===== config.mk =====
export PLATFORM = ihp-sg13g2
export DESIGN_NAME = mc_ctrl_flat
export DESIGN_NICKNAME = d
export VERILOG_FILES = /design/src/rtl/mc_ctrl_if.sv /design/src/rtl/mc_ctrl.sv /design/src/flat_wrapper.sv
export SDC_FILE = /design/constraint.sdc
export NUM_CORES = 1
export LEC_CHECK = 0
export BUFFER_PORTS_ARGS = -buffer_cell sg13g2_buf_2
export CORE_MARGIN = 22
export CORE_UTILIZATION = 55
export DETAILED_ROUTE_END_ITERATION = 10
export GPL_TIMING_DRIVEN = 0
export PLACE_DENSITY = 0.82
export SLEW_MARGIN = 20
export SYNTH_ARGS = -nofsm -noshare
export SYNTH_HDL_FRONTEND = slang
export SYNTH_SLANG_ARGS = --single-unit

===== constraint.sdc =====
create_clock -name clock -period 1.8 [get_ports clock]
set_input_delay 0.18 -clock clock [delete_from_list [all_inputs] [get_ports clock]]
set_output_delay 0.18 -clock clock [all_outputs]
set_load 0.01 [all_outputs]

===== src/rtl/mc_ctrl_if.sv =====
`default_nettype none
// ============================================================================
// Module : mc_ctrl_if
// Brief  : Control/status bundle between mc_ctrl and the multi-cycle datapath.
// Rev    : 1.0
// ============================================================================
interface mc_ctrl_if #(
   parameter int CNT_W = 32
) ();
   logic [5:0]       op;
   logic [5:0]       funct;
   logic             zero;
   logic             mem_ready;
   logic             pc_write;
   logic             ir_write;
   logic             iord;
   logic             mem_read;
   logic             mem_write;
   logic             reg_write;
   logic             regdst;
   logic             r31;
   logic             memtoreg;
   logic             alusrc;
   logic             extop;
   logic [2:0]       aluop;
   logic [1:0]       npc_sel;
   logic             trap;
   logic [2:0]       state;
   logic [CNT_W-1:0] retired;

   modport master (
      input  op, funct, zero, mem_ready,
      output pc_write, ir_write, iord, mem_read, mem_write, reg_write, regdst, r31,
             memtoreg, alusrc, extop, aluop, npc_sel, trap, state, retired
   );

   modport slave (
      output op, funct, zero, mem_ready,
      input  pc_write, ir_write, iord, mem_read, mem_write, reg_write, regdst, r31,
             memtoreg, alusrc, extop, aluop, npc_sel, trap, state, retired
   );
endinterface
`default_nettype wire


===== src/rtl/mc_ctrl.sv =====
`default_nettype none
// ============================================================================
// Module : mc_ctrl
// Brief  : Multi-cycle MIPS control sequencer (FETCH/DECODE/EXEC/MEM/WB/TRAP).
// Rev    : 1.0
// ============================================================================
module mc_ctrl #(
   parameter int CNT_W    = 32,
   parameter int WAIT_MAX = 16
) (
   input  logic      clock,
   input  logic      reset,
   mc_ctrl_if.master bus
);
   typedef enum logic [2:0] {
      S_FETCH  = 3'd0,
      S_DECODE = 3'd1,
      S_EXEC   = 3'd2,
      S_MEM    = 3'd3,
      S_WB     = 3'd4,
      S_TRAP   = 3'd7
   } state_e;

   localparam logic [5:0] OP_RTYPE = 6'b000000;
   localparam logic [5:0] OP_ADDIU = 6'b001001;
   localparam logic [5:0] OP_ORI   = 6'b001101;
   localparam logic [5:0] OP_LUI   = 6'b001111;
   localparam logic [5:0] OP_LW    = 6'b100011;
   localparam logic [5:0] OP_SW    = 6'b101011;
   localparam logic [5:0] OP_BEQ   = 6'b000100;
   localparam logic [5:0] OP_J     = 6'b000010;
   localparam logic [5:0] OP_JAL   = 6'b000011;

   localparam logic [5:0] FN_ADDU  = 6'b100001;
   localparam logic [5:0] FN_SUBU  = 6'b100011;
   localparam logic [5:0] FN_AND   = 6'b100100;
   localparam logic [5:0] FN_OR    = 6'b100101;
   localparam logic [5:0] FN_SLT   = 6'b101010;
   localparam logic [5:0] FN_JR    = 6'b001000;

   localparam logic [2:0] ALU_ADDU = 3'd0;
   localparam logic [2:0] ALU_SUBU = 3'd1;
   localparam logic [2:0] ALU_AND  = 3'd2;
   localparam logic [2:0] ALU_OR   = 3'd3;
   localparam logic [2:0] ALU_SLT  = 3'd4;
   localparam logic [2:0] ALU_LUI  = 3'd5;

   localparam int                WAIT_W     = (WAIT_MAX > 1) ? $clog2(WAIT_MAX) : 1;
   localparam bit                TIMEOUT_EN = (WAIT_MAX > 0);
   localparam logic [WAIT_W-1:0] WAIT_LAST  = WAIT_W'((WAIT_MAX > 0) ? WAIT_MAX - 1 : 0);
   localparam logic [WAIT_W-1:0] WAIT_ONE   = WAIT_W'(1);
   localparam logic [CNT_W-1:0]  CNT_ONE    = CNT_W'(1);

   state_e            state_q;
   logic [CNT_W-1:0]  retired_q;
   logic [WAIT_W-1:0] wait_q;

   logic       op_rtype, op_lw, op_sw, op_beq, op_j, op_jal, op_imm;
   logic       is_r_alu, is_jr, legal, timeout;
   logic [2:0] alu_fn;

   assign op_rtype = (bus.op == OP_RTYPE);
   assign op_lw    = (bus.op == OP_LW);
   assign op_sw    = (bus.op == OP_SW);
   assign op_beq   = (bus.op == OP_BEQ);
   assign op_j     = (bus.op == OP_J);
   assign op_jal   = (bus.op == OP_JAL);
   assign op_imm   = (bus.op == OP_ADDIU) || (bus.op == OP_ORI) || (bus.op == OP_LUI);
   assign legal    = is_r_alu || is_jr || op_imm || op_lw || op_sw || op_beq || op_j || op_jal;
   assign timeout  = TIMEOUT_EN && (wait_q == WAIT_LAST);

   always_comb begin
      is_r_alu = 1'b0;
      is_jr    = 1'b0;
      alu_fn   = ALU_ADDU;
      if (op_rtype) begin
         case (bus.funct)
            FN_ADDU: begin is_r_alu = 1'b1; alu_fn = ALU_ADDU; end
            FN_SUBU: begin is_r_alu = 1'b1; alu_fn = ALU_SUBU; end
            FN_AND:  begin is_r_alu = 1'b1; alu_fn = ALU_AND;  end
            FN_OR:   begin is_r_alu = 1'b1; alu_fn = ALU_OR;   end
            FN_SLT:  begin is_r_alu = 1'b1; alu_fn = ALU_SLT;  end
            FN_JR:   is_jr = 1'b1;
            default: ;
         endcase
      end
      case (bus.op)
         OP_ORI:  alu_fn = ALU_OR;
         OP_LUI:  alu_fn = ALU_LUI;
         OP_BEQ:  alu_fn = ALU_SUBU;
         default: ;
      endcase
   end

   // Wait counter is cleared every cycle unless a memory state stalls again.
   always_ff @(posedge clock) begin
      if (reset) begin
         state_q   <= S_FETCH;
         retired_q <= '0;
         wait_q    <= '0;
      end else begin
         wait_q <= '0;
         case (state_q)
            S_FETCH: begin
               if (bus.mem_ready)  state_q <= S_DECODE;
               else if (timeout)   state_q <= S_TRAP;
               else                wait_q  <= wait_q + WAIT_ONE;
            end
            S_DECODE: begin
               if (!legal) begin
                  state_q <= S_TRAP;
               end else if (op_j) begin
                  state_q   <= S_FETCH;
                  retired_q <= retired_q + CNT_ONE;
               end else if (op_jal) begin
                  state_q <= S_WB;
               end else begin
                  state_q <= S_EXEC;
               end
            end
            S_EXEC: begin
               if (op_lw || op_sw) begin
                  state_q <= S_MEM;
               end else if (op_beq || is_jr) begin
                  state_q   <= S_FETCH;
                  retired_q <= retired_q + CNT_ONE;
               end else begin
                  state_q <= S_WB;
               end
            end
            S_MEM: begin
               if (bus.mem_ready) begin
                  if (op_lw) begin
                     state_q <= S_WB;
                  end else begin
                     state_q   <= S_FETCH;
                     retired_q <= retired_q + CNT_ONE;
                  end
               end else if (timeout) begin
                  state_q <= S_TRAP;
               end else begin
                  wait_q <= wait_q + WAIT_ONE;
               end
            end
            S_WB: begin
               state_q   <= S_FETCH;
               retired_q <= retired_q + CNT_ONE;
            end
            default: state_q <= S_TRAP;
         endcase
      end
   end

   assign bus.state   = state_q;
   assign bus.retired = retired_q;

   always_comb begin
      bus.pc_write  = 1'b0;
      bus.ir_write  = 1'b0;
      bus.iord      = 1'b0;
      bus.mem_read  = 1'b0;
      bus.mem_write = 1'b0;
      bus.reg_write = 1'b0;
      bus.regdst    = 1'b0;
      bus.r31       = 1'b0;
      bus.memtoreg  = 1'b0;
      bus.alusrc    = 1'b0;
      bus.extop     = 1'b0;
      bus.aluop     = ALU_ADDU;
      bus.npc_sel   = 2'b00;
      bus.trap      = 1'b0;
      // ALU controls stay valid from EXEC through WB so no ALUOut latch is needed.
      if (state_q == S_EXEC || state_q == S_MEM || state_q == S_WB) begin
         bus.aluop  = alu_fn;
         bus.alusrc = op_imm || op_lw || op_sw;
         bus.extop  = (bus.op == OP_ADDIU) || op_lw || op_sw;
      end
      case (state_q)
         S_FETCH: begin
            bus.mem_read = 1'b1;
            bus.ir_write = bus.mem_ready;
            bus.pc_write = bus.mem_ready;
         end
         S_DECODE: begin
            if (op_j) begin
               bus.pc_write = 1'b1;
               bus.npc_sel  = 2'b10;
            end
         end
         S_EXEC: begin
            if (op_beq) begin
               bus.pc_write = bus.zero;
               bus.npc_sel  = 2'b01;
            end else if (is_jr) begin
               bus.pc_write = 1'b1;
               bus.npc_sel  = 2'b11;
            end
         end
         S_MEM: begin
            bus.iord      = 1'b1;
            bus.mem_read  = op_lw;
            bus.mem_write = op_sw;
         end
         S_WB: begin
            bus.reg_write = 1'b1;
            bus.regdst    = is_r_alu;
            bus.memtoreg  = op_lw;
            if (op_jal) begin
               bus.r31      = 1'b1;
               bus.pc_write = 1'b1;
               bus.npc_sel  = 2'b10;
            end
         end
         S_TRAP:  bus.trap = 1'b1;
         default: ;
      endcase
      if (reset) begin
         bus.pc_write  = 1'b0;
         bus.ir_write  = 1'b0;
         bus.mem_read  = 1'b0;
         bus.mem_write = 1'b0;
         bus.reg_write = 1'b0;
         bus.trap      = 1'b0;
      end
   end
endmodule
`default_nettype wire


===== src/flat_wrapper.sv =====
// flat-port wrapper written by rule: the top's interface ports become plain ports
module mc_ctrl_flat 
#(
   parameter int CNT_W    = 32,
   parameter int WAIT_MAX = 16
)
  (clock, reset, bus_op, bus_funct, bus_zero, bus_mem_ready, bus_pc_write, bus_ir_write, bus_iord, bus_mem_read, bus_mem_write, bus_reg_write, bus_regdst, bus_r31, bus_memtoreg, bus_alusrc, bus_extop, bus_aluop, bus_npc_sel, bus_trap, bus_state, bus_retired);
  mc_ctrl_if #(.CNT_W(CNT_W)) bus_i ();
  input  logic clock;
  input  logic reset;
  input wire logic [$bits(bus_i.op)-1:0] bus_op;
  input wire logic [$bits(bus_i.funct)-1:0] bus_funct;
  input wire logic [$bits(bus_i.zero)-1:0] bus_zero;
  input wire logic [$bits(bus_i.mem_ready)-1:0] bus_mem_ready;
  output wire logic [$bits(bus_i.pc_write)-1:0] bus_pc_write;
  output wire logic [$bits(bus_i.ir_write)-1:0] bus_ir_write;
  output wire logic [$bits(bus_i.iord)-1:0] bus_iord;
  output wire logic [$bits(bus_i.mem_read)-1:0] bus_mem_read;
  output wire logic [$bits(bus_i.mem_write)-1:0] bus_mem_write;
  output wire logic [$bits(bus_i.reg_write)-1:0] bus_reg_write;
  output wire logic [$bits(bus_i.regdst)-1:0] bus_regdst;
  output wire logic [$bits(bus_i.r31)-1:0] bus_r31;
  output wire logic [$bits(bus_i.memtoreg)-1:0] bus_memtoreg;
  output wire logic [$bits(bus_i.alusrc)-1:0] bus_alusrc;
  output wire logic [$bits(bus_i.extop)-1:0] bus_extop;
  output wire logic [$bits(bus_i.aluop)-1:0] bus_aluop;
  output wire logic [$bits(bus_i.npc_sel)-1:0] bus_npc_sel;
  output wire logic [$bits(bus_i.trap)-1:0] bus_trap;
  output wire logic [$bits(bus_i.state)-1:0] bus_state;
  output wire logic [$bits(bus_i.retired)-1:0] bus_retired;
  assign bus_i.op = bus_op;
  assign bus_i.funct = bus_funct;
  assign bus_i.zero = bus_zero;
  assign bus_i.mem_ready = bus_mem_ready;
  assign bus_pc_write = bus_i.pc_write;
  assign bus_ir_write = bus_i.ir_write;
  assign bus_iord = bus_i.iord;
  assign bus_mem_read = bus_i.mem_read;
  assign bus_mem_write = bus_i.mem_write;
  assign bus_reg_write = bus_i.reg_write;
  assign bus_regdst = bus_i.regdst;
  assign bus_r31 = bus_i.r31;
  assign bus_memtoreg = bus_i.memtoreg;
  assign bus_alusrc = bus_i.alusrc;
  assign bus_extop = bus_i.extop;
  assign bus_aluop = bus_i.aluop;
  assign bus_npc_sel = bus_i.npc_sel;
  assign bus_trap = bus_i.trap;
  assign bus_state = bus_i.state;
  assign bus_retired = bus_i.retired;
  mc_ctrl #(.CNT_W(CNT_W), .WAIT_MAX(WAIT_MAX)) u_core (.clock(clock), .reset(reset), .bus(bus_i));
endmodule

==> results.cfg, run 1 <==
[outcome]
status = complete, no violations

[global_route]
grt.busiest_layer = Metal2
overflow = 0
grt_antenna_before_repair = 0
grt_pass1_wl_um = 15400
grt_max_degree = 9
grt_use_metal3_pct = 10.9
metal2_usage_pct = 21.0
grt_pass1_vias = 2447
grtUsagemetal4_pct = 0
track_usage_pct = 7.64

[hold_path]
hp-class = in -> reg

[timing]
max_slew_margin_pct = 89.4
skew_ps = 5.24
setup_viol = 0
rsz0062_at_grt = true
tightest_slew_ps = 267
final-hold-violation-count = 0
whs_ps = 206
fin_crit_sh_pct = 93.4
max_freq_ghz = 0.595
report.final.slew_viol_count = 0
period_minus_slack_ps = 1680
fanout_violations = 0

[detailed_routing]
dr.pass1.iters = 4
drtIter0Drc = 155
avgRoutedWirePerCell_um = 22.7
drt_wl_total_um = 10200
ant_nets = 0
via_count = 2553
via_per_inst = 5.71
drc = 0

[floorplan]
die_w_um = 135
core_um2 = 7850
die_y_um = 135
io_pins = 68
nWellTaps = 0
die-area_um2 = 18200
rows = 23
start_util_pct = 57.7

[placed_design]
placed_cells_incl_taps = 428
hpwlAfterDp_um = 8170
place.gp.congestion = 0.510
io_buffers = 67

[clock_network]
clk_path_buf_depth = 2
root_buffer = buf_4
cts.reportedPaths.clkPinSlew_ps = 40
worstSkewPairLatency_ps = 220
cts.sinks = 39
htree_levels = 3
cts_tree = built
numCtsBuffers = 9

[synth]
synth_area_um2 = 4530
yosysWarnings = 1
yosysSeqAreaShare_pct = 42.2
ys_types = 32
postSynthCellCount = 310
synth_area_leaders = dfrbpq_1, nor2_1, nand4_1
synth_top_area_share_pct = 42.2
synth_area_leader_cell = dfrbpq_1
avgSynthCellArea_um2 = 14.6
ys_seq_elements = 39

[critical_path]
critPathMaxFanout = 8
slowest_delay_ps = 230
r2r_slack_ps = 120
rr_startpoint = u_core.bus.retired[0]
path_class = reg -> reg
endpoint = u_core.bus.retired[25]
critPathArrivalTime_ps = 1780
r2r_cells = 9
end_kind = flip-flop
worstPathCellList = buf_1 -> and2_1 -> nand4_1 -> nor3_2 -> nand4_1 -> buf_2 -> buf_2 -> or3_1 -> a21oi_1
startpoint_type = flip-flop
r2r-end = u_core.bus.retired[25]
worst_path_max_delay_cell = nand4_1
critPathRequiredTime_ps = 1890
critPathLaunch = u_core.bus.retired[0]

[final_layout]
fin_nets = 464
multi_input_area_um2 = 2440
fillers = 410
synthToLayoutAreaGrowth_pct = 26.9
ff_latch_area_um2 = 1910
stdcell_count = 447
diodes = 0
layout-drive-gt1-share_pct = 21.3

[pwr]
p_per_area_nw_per_um2 = 400
leakage_nw = 152
ir_drop_uv = 5450

[run]
drv_cap = 0
metal layers:
layer / vias up / routed length [um]
Metal1: 1362 / -
Metal4: 0 / 352
Metal2: 1120 / 5830
Metal5: - / 0
Metal3: 71 / 3970
area by class of cell:
type                            instances  area share, %
Inverter                               14           1.33
Sequential cell                        39           33.2
Multi-Input combinational cell        244           42.4
Clock inverter                          1         0.0947
Buffer                                 12           1.80
Clock buffer                            9           2.27
Timing Repair Buffer                   89           14.0
Tie cell                               39           4.92
Yosys cell counts:
cell	number
a21o_1	2
a21oi_1	25
a221oi_1	1
a22oi_1	4
and2_1	12
and3_1	6
and4_1	4
buf_1	7
buf_2	4
buf_4	1
dfrbpq_1	39
inv_1	14
nand2_1	16
nand2b_1	8
nand2b_2	1
nand3_1	13
nand3b_1	2
nand4_1	23
nor2_1	41
nor2_2	1
nor2b_1	6
nor2b_2	1
nor3_1	10
nor3_2	2
nor4_1	3
o21ai_1	23
or2_1	3
or3_1	12
or4_1	2
tiehi	1
xnor2_1	6
xor2_1	17
cells by family after synthesis:
family          after synthesis  synth area share [%]
simple gates                166                  34.9
compound gates               55                  11.5
flops                        39                  42.2
buf+inv                      26                  3.93
xor+xnor                     23                  7.37
other cells                   1                 0.160
per-stage QoR:
step | instance area [um^2] | power, mW | setup slack (ps) | TNS, ps | utilization [%]
finish | 5750 | 2.30 | 118 | 0 | 73.3
global route | 5750 | 2.40 | -22.7 | -22.7 | 73.3
CTS | 5670 | 2.26 | 34.1 | 0 | 72.2
detailed placement | 5510 | 1.89 | -158 | -1070 | 70.2
global placement | 5410 | 1.83 | 122 | 0 | 69.0
floorplan | 4800 | 1.66 | 403 | 0 | -
what timing repair did:
item                                    CTS  global route
hold buffers                              0             0
endpoints found under the setup margin   17            18
pin swaps                                 2             4
gates cloned                              0             0
resized for setup                         2             7
setup buffers                             3             6
where the power goes:
part	total [mW]	internal, mW	switching (mW)
logic	0.652	0.256	0.396
registers	1.28	1.24	0.0403
clock network	0.371	0.185	0.186
total	2.30	1.68	0.622
state kept, by name, summed over array words and instances, names as in the netlist:
register / flops
u_core.wait_q: 4
u_core.bus.retired: 32
u_core.bus.state: 3
critical path: cells and delay by family (launching register included):
kind,cells,cell delay [ps]
AOI/OAI and AO/OA,1,80
buffers and inverters,3,420
DFF,1,190
and+or+nand+nor,5,880
worst min path at each step:
| stage | to | depth (start not counted) | slack [ps] | start |
|---|---|---|---|---|
| floorplan | u_core.wait_q[3] | 2 | 270 | u_core.wait_q[3] |
| global placement | u_core.wait_q[3] | 2 | 280 | u_core.wait_q[3] |
| detailed placement | u_core.wait_q[3] | 2 | 290 | u_core.wait_q[3] |
| CTS | u_core.bus.state[0] | 3 | 210 | reset |
| global route | u_core.bus.state[0] | 3 | 230 | reset |
| finish | u_core.bus.state[0] | 3 | 210 | reset |
cells in the final DEF (no fill, tap or decap), types with 8 or more instances in the layout:
cell type   n
tiehi      39
nor2_1     40
o21ai_1    23
and2_1     12
nand3_1    13
dfrbpq_1   39
nor3_1     10
xor2_1     17
nand4_1    23
buf_2      75
or3_1      12
a21oi_1    25
nand2_1    16
buf_4      14
inv_1      15
buf_1      21
nand2b_1    8
Note: power is estimated with default switching activity, not from simulation.
==> inputs of run 2 (changes only) <==
REMOVE_ABC_BUFFERS = 1   (was default)
==> results.cfg, run 2 (synthesis gave the netlist of run 1 again) <==
[timing]
fanout_violations = 0
max_freq_ghz = 0.591
tightest_slew_ps = 259
report.final.slew_viol_count = 0
fin_crit_sh_pct = 94.0
final-hold-violation-count = 0
setup_viol = 0
rsz0062_at_grt = false
skew_ps = 3.06
period_minus_slack_ps = 1690
whs_ps = 215
max_slew_margin_pct = 89.7
finalWorstSetupSlack_ps = 108
finalSetupTns_ps = 0

[detailed_routing]
via_count = 2565
drc = 0
avgRoutedWirePerCell_um = 22.3
via_per_inst = 5.79
dr.pass1.iters = 7
ant_nets = 0
drt_wl_total_um = 9870
drtIter0Drc = 181

[critical_path]
path_class = reg -> reg
slowest_delay_ps = 240
critPathArrivalTime_ps = 1780
critPathRequiredTime_ps = 1890
end_kind = flip-flop
r2r_slack_ps = 110
worst_path_max_delay_cell = nand4_1
critPathMaxFanout = 8
startpoint_type = flip-flop
crit_top_cell = nand4_1
worstPathCellList = buf_1 -> and2_1 -> nand4_1 -> nor3_2 -> nand4_1 -> buf_4 -> or3_1 -> a21oi_1

[final_layout]
finish.utilization_pct = 72.8
layout-drive-gt1-share_pct = 21.0
synthToLayoutAreaGrowth_pct = 26.2
layout_common_cells = buf_2, nor2_1, dfrbpq_1, tiehi, a21oi_1
ff_latch_area_um2 = 1910
final_common_cell = buf_2
largest_reg_flops = 32
fin_nets = 460
diodes = 0
fillers = 390
multi_input_area_um2 = 2440

[clock_network]
numCtsBuffers = 9
worstSkewPairLatency_ps = 220
ctsHoldBuffers = 0
cts_tree = built
cts.reportedPaths.clkPinSlew_ps = 40
htree_levels = 3
root_buffer = buf_4
cts.sinks = 39
clk_path_buf_depth = 2

[global_route]
track_usage_pct = 7.48
grt_max_degree = 9
grt_pass1_vias = 2542
grt_pass1_wl_um = 15300
overflow = 0
grt_antenna_before_repair = 0

[floorplan]
nWellTaps = 0
die_y_um = 135
start_util_pct = 57.7
die-area_um2 = 18200
rows = 23
core_um2 = 7850
io_pins = 68
die_w_um = 135

[placed_design]
io_buffers = 67
place.gp.congestion = 0.546
pre_cts_slack_ps = -316
hpwlAfterDp_um = 7850

[pwr]
power_mw = 2.26
leakage_nw = 157
p_per_area_nw_per_um2 = 395
ir_drop_uv = 3870

[outcome]
status = complete, no violations

[run]
drv_cap = 0

[hold_path]
hp-class = in -> reg
run 2: cell count changes in the layout (fill, tap and decap cells not counted), sizes merged:
cell,change
buf,-4
run 2: worst paths after layout:
| kind | startpoint | endpoint | depth (start not counted) |
|---|---|---|---|
| max | u_core.bus.retired[0] | u_core.bus.retired[24] | 8 |
| min | reset | u_core.bus.retired[21] | 3 |
| max reg2reg | u_core.bus.retired[0] | u_core.bus.retired[24] | 8 |
| min reg2reg | u_core.wait_q[3] | u_core.wait_q[3] | 2 |
run 2: final cells by class:
class / count / area share [%]
Clock buffer: 9 / 2.29
Clock inverter: 1 / 0.0952
Inverter: 14 / 1.33
Multi-Input combinational cell: 244 / 42.6
Sequential cell: 39 / 33.4
Tie cell: 39 / 4.95
Timing Repair Buffer: 97 / 15.3
run 2: what timing repair did:
item	in CTS	in global routing
pin swaps	2	4
setup buffers	2	7
setup endpoints to repair	16	16
gates resized for setup	5	8
run 2: critical path: cells and delay by family (launching register included):
| kind | cells | cell delay (ps) |
|---|---|---|
| simple gates | 5 | 960 |
| buf+inv | 2 | 310 |
| flops | 1 | 200 |
| compound gates | 1 | 90 |
run 2: through the flow:
| step | std cells | area (um^2) |
|---|---|---|
| 2_1_floorplan | 336 | 4700 |
| 3_3_place_gp | 403 | 5310 |
| 3_5_place_dp | 424 | 5460 |
| 4_1_cts | 436 | 5630 |
| 5_1_grt | 443 | 5720 |
| 6_report | 443 | 5720 |
run 2: power by group:
| group | internal [mW] | switching [mW] |
|---|---|---|
| logic | 0.229 | 0.401 |
| registers | 1.24 | 0.0211 |
| clock network | 0.185 | 0.185 |
| total | 1.65 | 0.608 |
run 2: routing by layer:
metal	global-route usage (%)	vias up	wire length [um]
Metal5	0	-	0
Metal4	0.343	0	392
Metal3	10.9	74	3930
Metal2	19.9	1146	5540
Metal1	-	1345	-
==> inputs of run 3 (changes only) <==
CELL_PAD_IN_SITES_DETAIL_PLACEMENT = 1   (was default)
CELL_PAD_IN_SITES_GLOBAL_PLACEMENT = 2   (was default)
CORE_UTILIZATION = 34   (was 55)
PLACE_DENSITY = default   (was 0.82)
PLACE_DENSITY_LB_ADDON = 0.1   (was default)
==> results.cfg, run 3 (synthesis gave the netlist of run 1 again) <==
[outcome]
status = complete, no violations

[detailed_routing]
ant_nets = 0
avgRoutedWirePerCell_um = 24.5
via_per_inst = 5.47
dr.pass1.iters = 4
drt_wl_total_um = 11000
drtIter0Drc = 104
via_count = 2449
drc = 0

[timing]
tightest_slew_ps = 273
skew_ps = 4.89
rsz0062_at_grt = false
period_minus_slack_ps = 1650
final-hold-violation-count = 0
fin_crit_sh_pct = 91.5
max_freq_ghz = 0.607
setup_viol = 0
fanout_violations = 0
report.final.slew_viol_count = 0
max_slew_margin_pct = 89.1

[hold_path]
hp-class = in -> reg
hold_path_depth = 3

[critical_path]
end_kind = flip-flop
startpoint_type = flip-flop
critPathMaxFanout = 8
worstPathCellList = buf_1 -> nand2b_2 -> nor3_1 -> a221oi_1 -> buf_2 -> buf_1 -> nand4_1 -> buf_4 -> or3_1 -> a21oi_1
path_class = reg -> reg
slowest_delay_ps = 190
crit_top_cell = buf_1
worst_path_max_delay_cell = buf_1
r2r_cells = 10
critPathRequiredTime_ps = 1890
critPathArrivalTime_ps = 1740

[final_layout]
fin_nets = 465
synthToLayoutAreaGrowth_pct = 27.1
stdcell_count = 448
largest_reg_flops = 32
layout-drive-gt1-share_pct = 21.7
diodes = 0
final_common_cell = buf_2
layout_common_cells = buf_2, nor2_1, dfrbpq_1, tiehi, a21oi_1
fillers = 992

[clock_network]
root_buffer = buf_4
clk_path_buf_depth = 2
cts.sinks = 39
htree_levels = 3
cts_tree = built
ctsHoldBuffers = 0
worstSkewPairLatency_ps = 220
numCtsBuffers = 9
cts.reportedPaths.clkPinSlew_ps = 40

[global_route]
grt_pass1_vias = 2692
grt_pass1_wl_um = 17400
grt_antenna_before_repair = 0
track_usage_pct = 5.91
overflow = 0
grt_max_degree = 9

[pwr]
p_per_area_nw_per_um2 = 398
ir_drop_uv = 3120
leakage_nw = 431
power_mw = 2.29

[floorplan]
die-area_um2 = 25400
core_um2 = 13100
rows = 30
io_pins = 68
die_w_um = 159
die_y_um = 159
start_util_pct = 34.7
nWellTaps = 0

[run]
drv_cap = 0

[placed_design]
io_buffers = 67
placed_cells_incl_taps = 425
place.gp.congestion = 0.507
hpwlAfterDp_um = 8670
==> run 3: per-layer routing <==
metal	routed length, um	part of all wire (%)	GRT usage [%]	vias to the layer above
Metal1	-	-	-	1358
Metal2	6160	56	14.9	1080
Metal3	4770	43	9.37	11
Metal4	52	0.47	0	0
Metal5	0	0	0	-
==> run 3: final timing paths <==
kind                            slack, ps                 from                      to
worst max register to register        150  u_core.bus.state[2]   u_core.bus.retired[8]
worst min register to register        310     u_core.wait_q[3]        u_core.wait_q[3]
worst max-delay path                  150  u_core.bus.state[2]   u_core.bus.retired[8]
worst min-delay path                  240                reset  u_core.bus.retired[22]
==> run 3: power breakdown <==
group | internal, mW | switching (mW)
Combinational | 0.232 | 0.421
Sequential | 1.24 | 0.0213
Clock | 0.185 | 0.197
Total | 1.65 | 0.639
==> run 3: repair_timing <==
item	4_1_cts	5_1_grt
setup endpoints to repair	17	16
gates cloned	0	0
setup buffers	5	8
resized for setup	4	9
pin swaps	4	3
==> run 3: layout make-up <==
| type | instances | area, um^2 | share of cell area, % |
|---|---|---|---|
| inverter | 14 | 78.0 | 1.36 |
| multi-input combinational | 244 | 2440 | 42.4 |
| clock buffer | 9 | 131 | 2.27 |
| clock inverter | 1 | 5.44 | 0.0945 |
| tie | 39 | 283 | 4.92 |
| sequential | 39 | 1910 | 33.2 |
| timing repair buffer | 102 | 907 | 15.8 |
==> run 3: metrics by stage <==
stage	setup TNS (ps)	instance area (um^2)	hold WS, ps	util (%)	worst slack, ps
6_report	0	5760	235	44.1	152
5_1_grt	0	5760	236	44.1	1.39
4_1_cts	0	5660	238	43.4	11.0
3_5_place_dp	-2840	5470	298	41.9	-288
3_3_place_gp	-22240	5310	283	40.7	-1180
2_1_floorplan	-2950	4700	233	-	-372
==> run 3: critical path: cells and delay by family, from the launching register on <==
kind	cells	cell delay, ps
AOI/OAI and AO/OA	2	230
buffers and inverters	4	610
DFF	1	170
and+or+nand+nor	4	510
